==> src/rtl/debounce_timer_arbiter_pkg.sv <==
// Shared definitions for the debounce timer arbiter: FSM state encoding and
// an elaboration-time log2 helper for the channel index width.
package debounce_timer_arbiter_pkg;

  typedef enum logic [1:0] {
    ST_IDLE  = 2'd0,
    ST_COUNT = 2'd1,
    ST_DONE  = 2'd2
  } state_t;

  function automatic int clog2(input int n);
    int r;
    r = 0;
    while ((1 << r) < n) r = r + 1;
    return r;
  endfunction

endpackage

==> src/rtl/debounce_timer_arbiter_rr_pick.sv <==
// Combinational round-robin selector: first set request bit at or above
// rr_ptr, wrapping around to bit 0.
module debounce_timer_arbiter_rr_pick #(
  parameter int NUM_CH = 4,
  parameter int IDX_W  = 2
) (
  input  logic [NUM_CH-1:0] req,
  input  logic [IDX_W-1:0]  rr_ptr,
  output logic              any_req,
  output logic [IDX_W-1:0]  sel
);

  int               j;
  logic [IDX_W-1:0] jj;

  always_comb begin
    any_req = 1'b0;
    sel     = '0;
    j       = 0;
    jj      = '0;
    for (int i = 0; i < NUM_CH; i++) begin
      j = int'(rr_ptr) + i;
      if (j >= NUM_CH) j = j - NUM_CH;
      jj = IDX_W'(j);
      if (!any_req && req[jj]) begin
        any_req = 1'b1;
        sel     = jj;
      end
    end
  end

endmodule

==> src/rtl/debounce_timer_arbiter.sv <==
// One debounce interval counter shared round-robin between NUM_CH channel
// FSMs; the granted channel gets a one-cycle timer_done after DEBOUNCE_CYCLES.
module debounce_timer_arbiter
  import debounce_timer_arbiter_pkg::*;
#(
  parameter int NUM_CH          = 4,
  parameter int DEBOUNCE_CYCLES = 50000,
  parameter int CNT_W           = 16,
  parameter int IDX_W           = clog2(NUM_CH)
) (
  input  logic              clk,
  input  logic              rst_n,
  input  logic [NUM_CH-1:0] timer_req,
  output logic [NUM_CH-1:0] timer_done,
  output logic [NUM_CH-1:0] grant,
  output logic [IDX_W-1:0]  active_ch,
  output logic              busy
);

  if (NUM_CH < 2 || DEBOUNCE_CYCLES < 2 ||
      (longint'(DEBOUNCE_CYCLES) - 1) >= (longint'(1) << CNT_W)) begin : g_bad_params
    $error("debounce_timer_arbiter: illegal NUM_CH/DEBOUNCE_CYCLES/CNT_W");
  end

  localparam logic [CNT_W-1:0] CNT_LAST = CNT_W'(DEBOUNCE_CYCLES - 1);

  state_t              state, state_n;
  logic [CNT_W-1:0]    cnt, cnt_n;
  logic [IDX_W-1:0]    rr_ptr, rr_ptr_n, active_n, sel;
  logic [NUM_CH-1:0]   grant_n, done_n;
  logic                busy_n, any_req;

  debounce_timer_arbiter_rr_pick #(
    .NUM_CH (NUM_CH),
    .IDX_W  (IDX_W)
  ) u_rr_pick (
    .req     (timer_req),
    .rr_ptr  (rr_ptr),
    .any_req (any_req),
    .sel     (sel)
  );

  always_comb begin
    state_n  = state;
    cnt_n    = cnt;
    rr_ptr_n = rr_ptr;
    grant_n  = grant;
    active_n = active_ch;
    busy_n   = busy;
    done_n   = '0;
    case (state)
      ST_IDLE: begin
        if (any_req) begin
          state_n  = ST_COUNT;
          grant_n  = NUM_CH'(1) << sel;
          active_n = sel;
          cnt_n    = '0;
          busy_n   = 1'b1;
        end
      end
      ST_COUNT: begin
        // A dropped request aborts without touching rr_ptr, so the channel keeps its turn.
        if (!timer_req[active_ch]) begin
          state_n  = ST_IDLE;
          grant_n  = '0;
          active_n = '0;
          busy_n   = 1'b0;
          cnt_n    = '0;
        end else if (cnt == CNT_LAST) begin
          state_n = ST_DONE;
          done_n  = grant;
        end else begin
          cnt_n = cnt + 1'b1;
        end
      end
      ST_DONE: begin
        state_n  = ST_IDLE;
        grant_n  = '0;
        active_n = '0;
        busy_n   = 1'b0;
        cnt_n    = '0;
        rr_ptr_n = (active_ch == IDX_W'(NUM_CH - 1)) ? '0 : active_ch + 1'b1;
      end
      default: begin
        state_n  = ST_IDLE;
        grant_n  = '0;
        active_n = '0;
        busy_n   = 1'b0;
        cnt_n    = '0;
      end
    endcase
  end

  always_ff @(posedge clk or negedge rst_n) begin
    if (!rst_n) begin
      state      <= ST_IDLE;
      cnt        <= '0;
      rr_ptr     <= '0;
      grant      <= '0;
      active_ch  <= '0;
      busy       <= 1'b0;
      timer_done <= '0;
    end else begin
      state      <= state_n;
      cnt        <= cnt_n;
      rr_ptr     <= rr_ptr_n;
      grant      <= grant_n;
      active_ch  <= active_n;
      busy       <= busy_n;
      timer_done <= done_n;
    end
  end

endmodule

==> config.mk <==
export PLATFORM = asap7
export DESIGN_NAME = debounce_timer_arbiter
export DESIGN_NICKNAME = d
export VERILOG_FILES = /design/src/rtl/debounce_timer_arbiter_pkg.sv /design/src/rtl/debounce_timer_arbiter_rr_pick.sv /design/src/rtl/debounce_timer_arbiter.sv
export SDC_FILE = /design/constraint.sdc
export NUM_CORES = 1
export LEC_CHECK = 0
export BUFFER_PORTS_ARGS = -buffer_cell BUFx2_ASAP7_75t_R
export CORE_MARGIN = 1.2
export CORE_UTILIZATION = 59
export CORNER = BC
export DETAILED_ROUTE_END_ITERATION = 6
export PLACE_DENSITY_LB_ADDON = 0.2
export REMOVE_ABC_BUFFERS = 1
export SLEW_MARGIN = 15
export SYNTH_ARGS = -nofsm -noshare
export SYNTH_HDL_FRONTEND = slang
export SYNTH_SLANG_ARGS = --single-unit
==> constraint.sdc <==
# times in ps, capacitances in fF
create_clock -name clk -period 430 [get_ports clk]
set_clock_uncertainty 15 [all_clocks]
set_input_delay 21.5 -clock clk [delete_from_list [all_inputs] [get_ports clk]]
set_output_delay 21.5 -clock clk [all_outputs]
set_load 0.5 [all_outputs]
Word-level counts from Yosys, hierarchy flattened
Index checks and enable logic that the tools add are counted.

Register bits: 31. Bits of input ports: 6. Output and inout port bits: 11. Logic and storage cells: 87.

$add $sub $neg: 9. Magnitude comparators: 9. Eq/ne operators: 8. Shifts and indexed selects: 1. Mux-type cells: 43. Reduce and logical (&&, ||, !) cells: 10.

Operator list (number): $mux W16 (3); $pmux W16 S2 (1); $mux W2 (14); $mux W4 (5); $add A16 B1 Y16 const B (1); $eq A16 B16 Y1 const B (1); $lt A2 B3 Y1 const B (5); $mux W1 (11); $bmux W1 S2 (5); $ge A3 B3 Y1 const B (3); $pmux W2 S2 (2); $pmux W4 S2 (1); $sub A2 B1 Y2 const B (4); $add A2 B2 Y3 const B (2); $ne A3 B3 Y1 const B (2); $reduce_and A2 Y1 (3); $eq A2 B2 Y1 const B (2); $ne A2 B2 Y1 const B (2); $shl A1 B2 Y4 const A (1); $add A2 B1 Y3 const B (1); $ge A2 B3 Y1 const B (1); $logic_and A1 B1 Y1 (3); $logic_not A1 Y1 (3); $add A2 B1 Y2 const B (1); 3 further kinds (3).

Logic depth before layout (Yosys ltp)
Gate-level depths: netlist (run 1).

Depth after elaboration: 17. Gate-level depth with buffers: 8.

Modules after synthesis
From an unflattened synthesis (run 1), not the netlist that was laid out.

Cell total of the unflattened synthesis: 187. Area total of the unflattened synthesis: 26.113 sq um.

Modules (own cells, without submodules): debounce_timer_arbiter (instances 1, cells each 172, area each 24.713 sq um, seq. area each 11.751 sq um); debounce_timer_arbiter_rr_pick (instances 1, cells each 15, area each 1.400 sq um, seq. area each 0.000 sq um).

Worst setup path before layout (run 1)
No wires, ideal clock.

Path type: register -> register. Start: register cnt[0]. End: register cnt[15]. Library setup time: 14.8 ps. Arrival: 220.5 ps. Data required time: 400.2 ps. Setup slack: 179.7 ps. Cell stages (with the launch flop): 8. Buffers on the path: 1. Clock period less this slack: 250.3 ps. Path through: DFFASRHQNx1 > OR4x1 > BUFx6f > OR4x1 > OR4x1 > OR3x2 > OAI21x1 > AND3x2.

Word-level cells in the longest chain between the ends: 4. Elaborated cells on any way between the ends: 7.

Ends and longest elaborated chain: start: declaration (RTL line debounce_timer_arbiter.sv:28) `logic [CNT_W-1:0] cnt, cnt_n;`; start signal: assignment (RTL line debounce_timer_arbiter.sv:105) `cnt <= cnt_n;`; $add A16 B1 Y16 (RTL line debounce_timer_arbiter.sv:73) `cnt_n = cnt + 1'b1;`; $mux W16 (RTL line debounce_timer_arbiter.sv:69) `end else if (cnt == CNT_LAST) begin`; $mux W16 (RTL line debounce_timer_arbiter.sv:63) `if (!timer_req[active_ch]) begin`; $pmux W16 S2 (RTL line debounce_timer_arbiter.sv:51) `case (state)`.

Several ways; a longest one is shown, not always the timed one. The select of a mux whose other input is x is not followed. A chain may end at the register's enable or synchronous reset.

Worst setup path in the final report (run 1)
Ends and elaborated chain as after synthesis.

==> results of run 1 <==
## per-stage QoR
stage	std cells	area [sq um]	setup WS (ps)
finish	266	28.4	163
global route	266	28.4	155
CTS	266	28.4	163
detailed placement	256	27.5	167
global placement	256	27.5	172
floorplan	194	25.0	177
## worst max-delay path: cells and delay by family, from the launching register on
family          cells  cell delay, ps
flops               1              56
compound gates      1              11
simple gates        5             172
## cell usage in the layout, fill, tap and decap left out, drive strengths merged, types with 7 or more instances in the layout
cell and instances:
TIEHI 31, BUF 24, INV 28, AO21 18, DFFASRHQN 31, NAND2 11, OR3 7, AND3 16
## worst max path at each step
stage                        from                  end  slack [ps]  depth (start not counted)
6_report       cnt[0]$_DFFE_PN0P_  cnt[15]$_DFFE_PN0P_         163                          6
2_1_floorplan  cnt[0]$_DFFE_PN0P_  cnt[15]$_DFFE_PN0P_         177                          6
5_1_grt        cnt[0]$_DFFE_PN0P_  cnt[15]$_DFFE_PN0P_         155                          6
4_1_cts        cnt[0]$_DFFE_PN0P_  cnt[15]$_DFFE_PN0P_         163                          6
3_3_place_gp   cnt[0]$_DFFE_PN0P_  cnt[15]$_DFFE_PN0P_         172                          6
3_5_place_dp   cnt[0]$_DFFE_PN0P_  cnt[15]$_DFFE_PN0P_         167                          6
## routing by layer
layer  share of wire (%)  GRT usage (%)
M2                    37           15.6
M3                    51           14.2
M4                   8.6           2.35
M5                   3.2           2.50
M6                     0              0
M7                     0              0
## synthesized netlist by cell type (4+ instances only)
cell type | number | share of area [%]
OR4x1 | 4 | 1.7
AND2x2 | 6 | 2.2
OAI21x1 | 5 | 2.4
INVx1 | 26 | 4.7
NAND2x1 | 11 | 4.0
OR2x2 | 6 | 2.2
AO21x1 | 18 | 6.5
NOR2x1 | 6 | 2.2
OR3x1 | 5 | 1.8
AND3x1 | 15 | 5.4
DFFASRHQNx1 | 31 | 49
OA21x2 | 4 | 1.7
## area by class of cell
type	count	area (sq um)	share of cell area, %
Clock inverter	2	0.175	0.615
Tie cell	31	1.36	4.77
Multi-Input combinational cell	106	10.8	37.8
Sequential cell	31	11.8	41.3
Clock buffer	6	0.598	2.10
Tap cell	46	1.34	4.72
Timing Repair Buffer	18	1.31	4.62
Inverter	26	1.14	4.00
## logic make-up (layout without fill, tap and decap cells)
kind of cell	count (synthesis)	count (layout)	synth area share, %
AND/OR/NAND/NOR	64	64	25.2
AO/OA/AOI/OAI	40	40	17.9
flip-flops	31	31	48.5
buffers and inverters	31	52	6.86
XOR/XNOR	2	2	1.32
other	1	31	0.181
## registers in the layout, summed over array words and instances, names as in the netlist
name,count
cnt,16
grant,4
timer_done,4
active_ch,2
rr_ptr,2
state,2
busy,1
## what timing repair did
item | CTS | global route
endpoints found under the setup margin | 0 | 0
hold endpoints to repair | 31 | 0
hold buffers | 2 | 0
## power by group through the flow
stage	clock network [mW]	logic [mW]	registers, mW
5_1_grt	0.0799	0.110	0.102
6_report	0.0757	0.104	0.100
4_1_cts	0.0769	0.104	0.100
3_3_place_gp	0	0.102	0.102
3_5_place_dp	0	0.103	0.103
2_1_floorplan	0	0.0830	0.101
==> flow_summary.toml, run 1 <==
[status]
status = "finished clean"

[setup_path]
slowest_delay_ps = 56
worstSetupEndpointType = "flip-flop"
worstPathMaxFanout = 8
crit_arrival_ps = 278
start_kind = "flip-flop"
worstReg2RegEnd = "cnt[15]$_DFFE_PN0P_"
path_cells = "OR4x1 > OR4x1 > OR4x1 > OR3x2 > OAI21x1 > AND3x2"
path_common_cell = "OR4x1"
rr_worst_depth = 6
reg2reg_slack_ps = 163
r2r-start = "cnt[0]$_DFFE_PN0P_"
slowest_stage = "DFFASRHQNx1"
cp_data_required_time_ps = 441
setup.worst_path.class = "reg -> reg"

[clock_network]
clk_pin_slew_worst_paths_ps = 24
cts_buffers = 5
cts_root_buffer = "BUFx2"
cts_setup_buffers = 0
clock_tree.htree_level_count = 2
cts_tree = "done"
clock_sinks = 31
ctsResizeCount = 0
clk_latency_ps = 38
clk_path_buf_depth = 2

[pwr]
seqPwrFrac_pct = 35.9
switchingPower_uw = 113
leakagePower_nw = 12.4
ir_drop_uv = 2710
intPower_uw = 167
switching_share_pct = 40.5
p_total_uw = 280
p_comb_share_pct = 37.1
power.density_nw_per_um2 = 9850
p_clk_share_pct = 27.0

[synth]
synth.avg_cell_area_sq_um = 0.143
syn_inst = 169
synth_cell_types = 32
synth_seq_cells = 31
synthArstFlopShare_pct = 100
synth_area_sq_um = 24.2
ys_warn_count = 1
synth_ff_type = "DFFASRHQNx1"
yosysSeqAreaShare_pct = 48.5

[drt]
drt-total-wl_microns = 405
drtIter0Drc = 16
antenna_left = 0
vias = 1660
drc = 0
drt_first_pass_iters = 4
m2_length_microns = 148
m3_length_microns = 207
wl_m4_microns = 35
vias_per_cell = 6.24
avgRoutedWirePerCell_microns = 1.52

[sta]
worstMarginPinSlew_ps = 96.7
worst_hold_slack_ps = 3.72
finalCritPeriodShare_pct = 62.2
rsz0062_at_grt = "false"
max-slew-margin-rel_pct = 69.8
totalNegativeSetupSlack_ps = 0
fin_crit_ps = 267
drv_slew = 0
finalHoldViolCount = 0
finalSetupViolCount = 0
max_freq_ghz = 3.74

[place]
dp_hpwl_microns = 302
portBuffers = 16
gp_congestion = 0.526

[die]
die_h_microns = 8.81
die_w_microns = 8.81
io_pins = 17
core_sq_um = 39.2
dieArea_sq_um = 77.5
initial_core_util_pct = 61.7
num_rows = 23

[global_routing]
grt_pass1_wl_microns = 703
grt_max_degree = 32
grt-ovfl-total = 0
grt_use_total_pct = 7.07
grt_pass1_vias = 1588

[layout]
final_util_pct = 72.5
area_growth_pct = 17.4
nFillCells = 190
drive_above_1_share_pct = 23.6
nets = 225
diodes = 0

[hold_path]
worstHoldPathType = "in -> async"

[flow_run]
cap_violations = 0
Power figures use the tool's default switching activity.
==> run 2, diff against run 1 <==
- clock period: 430 -> 266 ps (I/O delays scaled with it)
==> run 2 against run 1 <==
- clock power increased by 64%
- via count increased by 4.8%
- non-clock buffer count increased by 7
- count of clock-buffer cells in the layout unchanged
- highest routed layer unchanged
==> flow_summary.toml, run 2 (same netlist as run 1, synthesis figures left out) <==
[setup_path]
setup.worst_path.class = "reg -> reg"
worstPathMaxFanout = 5
reg2reg_slack_ps = 12
start_kind = "flip-flop"
path_cells = "OR4x2 > OR4x1 > OR4x1 > OR3x2 > OAI21x1 > AND3x2"
r2r-start = "cnt[4]$_DFFE_PN0P_"
worstSetupEndpointType = "flip-flop"
path_common_cell = "OR4x1"
rr_worst_depth = 6
slowest_stage = "DFFASRHQNx1"
worstReg2RegEnd = "cnt[15]$_DFFE_PN0P_"
path_buf_inv = 0
cp_data_required_time_ps = 278
cpLargestDelayFamily = "simple AND/OR/NAND/NOR gates"
slowest_delay_ps = 54
crit_cells = 6
crit_arrival_ps = 266

[sta]
max_freq_ghz = 3.94
finalSetupViolCount = 0
fin_crit_ps = 254
totalNegativeSetupSlack_ps = 0
worst_hold_slack_ps = 1.21
drv_slew = 0
max-slew-margin-rel_pct = 69.1
worstMarginPinSlew_ps = 98.9
finalCritPeriodShare_pct = 95.4
finalHoldViolCount = 0
rsz0062_at_grt = "false"

[layout]
drive_above_1_share_pct = 26.0
instances_no_fill = 273
area_growth_pct = 19.7
regMostFlops = "cnt"
fin_area_sq_um = 29.0
largestRegisters = "cnt x16, grant x4, timer_done x4"
nets = 232
final_cell_mix = "DFFASRHQNx1 (31), TIEHIx1 (31), INVx1 (26), BUFx2 (26), AO21x1 (18)"
nFillCells = 207
diodes = 0
largest_register_ff_count = 16

[global_routing]
grt_pass1_wl_microns = 755
grt_use_total_pct = 7.57
grt_max_degree = 32
grt-ovfl-total = 0
grt_pass1_vias = 1680

[place]
dp_cells = 260
gp_congestion = 0.522
dp_hpwl_microns = 335
portBuffers = 16
placed_area_sq_um = 27.9

[pwr]
switching_share_pct = 40.5
power.density_nw_per_um2 = 16100
switchingPower_uw = 189
seqPwrFrac_pct = 34.0
p_clk_share_pct = 26.7
p_comb_share_pct = 39.4
intPower_uw = 277
ir_drop_uv = 4360
p_total_uw = 466
leakagePower_nw = 13.0

[drt]
avgRoutedWirePerCell_microns = 1.64
wl_m4_microns = 43
topRoutingLayerUsed = "M5"
vias = 1740
drtIter0Drc = 21
m3_length_microns = 239
antenna_left = 0
m2_length_microns = 153
drt_first_pass_iters = 4
drt-total-wl_microns = 449
vias_per_cell = 6.37
drc = 0

[flow_run]
cap_violations = 0

[clock_network]
clk_path_buf_depth = 2
ctsResizeCount = 0
clk_latency_ps = 39
cts_tree = "done"
cts_root_buffer = "BUFx2"
clock_tree.htree_level_count = 2
clock_sinks = 31
clk_pin_slew_worst_paths_ps = 25
cts_buffers = 5

[hold_path]
worstHoldPathType = "in -> reg"
hold_path_startpoint = "timer_req[3]"
hold_path_depth = 4
hold_path_end = "active_ch[1]$_DFFE_PN0P_"

[die]
initial_core_util_pct = 61.7
num_rows = 23
io_pins = 17
dieArea_sq_um = 77.5
die_w_microns = 8.81
core_sq_um = 39.2
die_h_microns = 8.81

[status]
status = "finished clean"
run 2: changes by cell type in the layout (fill, tap and decap cells not counted), sizes merged:
cell	before	now
BUF	24	31
run 2: layer usage:
layer / track usage, % / vias up
M1: - / 657
M2: 15.8 / 939
M3: 16.3 / 130
M4: 2.40 / 14
M5: 2.22 / 0
M6: 0 / 0
M7: 0 / -
run 2: power groups by stage:
stage	clock network [mW]	logic, mW	registers [mW]
3_5_place_dp	0	0.181	0.162
2_1_floorplan	0	0.134	0.163
4_1_cts	0.125	0.183	0.158
3_3_place_gp	0	0.178	0.161
6_report	0.124	0.184	0.158
5_1_grt	0.130	0.193	0.160
run 2: worst max path at each step:
stage                             from                   to  slack (ps)
floorplan           cnt[0]$_DFFE_PN0P_  cnt[15]$_DFFE_PN0P_          13
global placement    cnt[4]$_DFFE_PN0P_  cnt[15]$_DFFE_PN0P_          20
detailed placement  cnt[4]$_DFFE_PN0P_  cnt[15]$_DFFE_PN0P_          16
CTS                 cnt[4]$_DFFE_PN0P_  cnt[15]$_DFFE_PN0P_          13
global route        cnt[4]$_DFFE_PN0P_  cnt[15]$_DFFE_PN0P_           7
finish              cnt[4]$_DFFE_PN0P_  cnt[15]$_DFFE_PN0P_          12
run 2: tightest hold or removal path, cell delays in order:
cell	delay, ps
BUFx2	14
INVx1	6
AO22x1	26
OAI22x1	10
run 2: timing repair:
item / in CTS / in global routing
setup buffers: 0 / 0
endpoints found under the hold margin: 32 / 0
hold buffers: 5 / 0
run 2: area by class of cell:
type                       count  area [sq um]  share of cell area, %
clock buffer                   6         0.598                   2.06
inverter                      26          1.14                   3.92
timing repair buffer          25          1.88                   6.49
multi-input combinational    106          10.8                   37.1
tap                           46          1.34                   4.63
tie                           31          1.36                   4.68
sequential                    31          11.8                   40.5
clock inverter                 2         0.175                  0.603
run 2: through the flow:
step           util (%)  worst slack [ps]
6_report           73.9              12.2
5_1_grt            73.9              6.80
4_1_cts            73.9              12.6
3_5_place_dp       71.0              15.7
3_3_place_gp       71.0              19.9
2_1_floorplan         -              13.3
==> run 3, diff against run 2 <==
- PLACE_DENSITY: not set -> 0.81
- PLACE_DENSITY_LB_ADDON: 0.2 -> not set
==> run 3 against run 2 <==
- routed wire length decreased by 10%
- utilization increased by 0.59 points
- cell area increased by 0.80%
- global-route usage decreased by 0.63 points
- maximum frequency increased by 0.17%
- sequential power about the same
- cell count decreased by 0.37%
- clock power increased by 30%
- first-iteration DRC count unchanged
==> flow_summary.toml, run 3 (same netlist as run 1, synthesis figures left out) <==
[status]
status = "finished clean"

[global_routing]
grt_use_total_pct = 6.94
grt-ovfl-total = 0
grt_pass1_vias = 1611
grt_max_degree = 32
grt_pass1_wl_microns = 702

[setup_path]
setup.worst_path.class = "reg -> reg"
worstSetupEndpointType = "flip-flop"
cp_data_required_time_ps = 275
reg2reg_slack_ps = 13
crit_arrival_ps = 262
worstPathMaxFanout = 5
start_kind = "flip-flop"

[sta]
max_freq_ghz = 3.95
finalCritPeriodShare_pct = 95.2
max-slew-margin-rel_pct = 68.7
drv_slew = 0
worst_hold_slack_ps = 2.62
fin_crit_ps = 253
finalSetupViolCount = 0
totalNegativeSetupSlack_ps = 0
rsz0062_at_grt = "false"
finalHoldViolCount = 0
worstMarginPinSlew_ps = 100

[place]
dp_hpwl_microns = 310
portBuffers = 16
gp_congestion = 0.499

[clock_network]
clk_latency_ps = 37
clk_path_buf_depth = 2
cts_buffers = 5
clock_sinks = 31
cts_root_buffer = "BUFx2"
cts_tree = "done"
cts_setup_buffers = 0
clk_pin_slew_worst_paths_ps = 23
clock_tree.htree_level_count = 2

[drt]
antenna_left = 0
drt-total-wl_microns = 402
drtIter0Drc = 21
avgRoutedWirePerCell_microns = 1.48
wl_m4_microns = 37
vias_per_cell = 6.29
m2_length_microns = 147
vias = 1712
m3_length_microns = 208
drt_first_pass_iters = 2
drc = 0

[die]
dieArea_sq_um = 77.5
num_rows = 23
initial_core_util_pct = 61.7
die_w_microns = 8.81
core_sq_um = 39.2
die_h_microns = 8.81
io_pins = 17

[layout]
final_cell_mix = "DFFASRHQNx1 (31), TIEHIx1 (31), INVx1 (26), BUFx2 (24), AO21x1 (18)"
area_growth_pct = 20.7
regMostFlops = "cnt"
drive_above_1_share_pct = 25.7
diodes = 0
nets = 231
largestRegisters = "cnt x16, grant x4, timer_done x4"
largest_register_ff_count = 16

[flow_run]
cap_violations = 0

[pwr]
power.density_nw_per_um2 = 17300
leakagePower_nw = 13.4
ir_drop_uv = 5450

[hold_path]
worstHoldPathType = "in -> reg"
run 3: cell types whose count changed in the layout (fill, tap and decap cells not counted):
cell	previous run	this run
BUFx12	1	3
BUFx2	26	24
INVx3	1	0
INVx5	1	0
BUFx3	4	5
run 3: what timing repair did:
item,4_1_cts,5_1_grt
endpoints found under the hold margin,31,0
hold buffers,3,0
resized for setup,0,0
run 3: report_power, final:
group | switching [mW] | internal, mW | leakage [nW] | total [mW]
logic | 0.105 | 0.0850 | 9.28 | 0.190
registers | 0.0153 | 0.139 | 3.16 | 0.155
clock network | 0.0605 | 0.101 | 0.902 | 0.161
total | 0.181 | 0.325 | 13.4 | 0.506
run 3: routing by layer:
layer	GRT usage (%)	part of all wire [%]
M7	0	0
M6	0	0
M5	1.67	2.0
M4	2.51	9.2
M3	14.7	52
M2	14.8	37
run 3: worst paths after layout:
path / from / endpoint / cells after the start
min in group asynchronous: rst_n / cnt[2]$_DFFE_PN0P_ / 4
max reg2reg: cnt[6]$_DFFE_PN0P_ / cnt[15]$_DFFE_PN0P_ / 6
min reg2reg: grant[2]$_DFFE_PN0P_ / grant[2]$_DFFE_PN0P_ / 1
min: timer_req[1] / grant[1]$_DFFE_PN0P_ / 3
max in group asynchronous: rst_n / cnt[5]$_DFFE_PN0P_ / 4
max: cnt[6]$_DFFE_PN0P_ / cnt[15]$_DFFE_PN0P_ / 6
run 3: metrics by stage:
step	setup slack (ps)	total power [mW]	cells	instance area, sq um	utilization [%]
6_report	12.7	0.506	272	29.2	74.5
4_1_cts	13.4	0.507	272	29.2	74.5
2_1_floorplan	13.3	0.297	194	25.0	-
3_5_place_dp	17.3	0.348	261	27.9	71.2
3_3_place_gp	19.5	0.343	261	27.9	71.2
5_1_grt	8.72	0.525	272	29.2	74.5
run 3: layout make-up:
class,count,area [sq um]
Timing Repair Buffer,24,1.82
Fill cell,217,10.0
Tap cell,46,1.34
Sequential cell,31,11.8
Inverter,26,1.14
Multi-Input combinational cell,106,10.8
Clock buffer,8,1.06
Tie cell,31,1.36
run 3: critical path, stage by stage (launching register included):
cell         delay [ps]
DFFASRHQNx1          52
OR4x2                40
OR4x1                33
OR4x1                34
OR3x2                34
OAI21x1              11
AND3x2               21
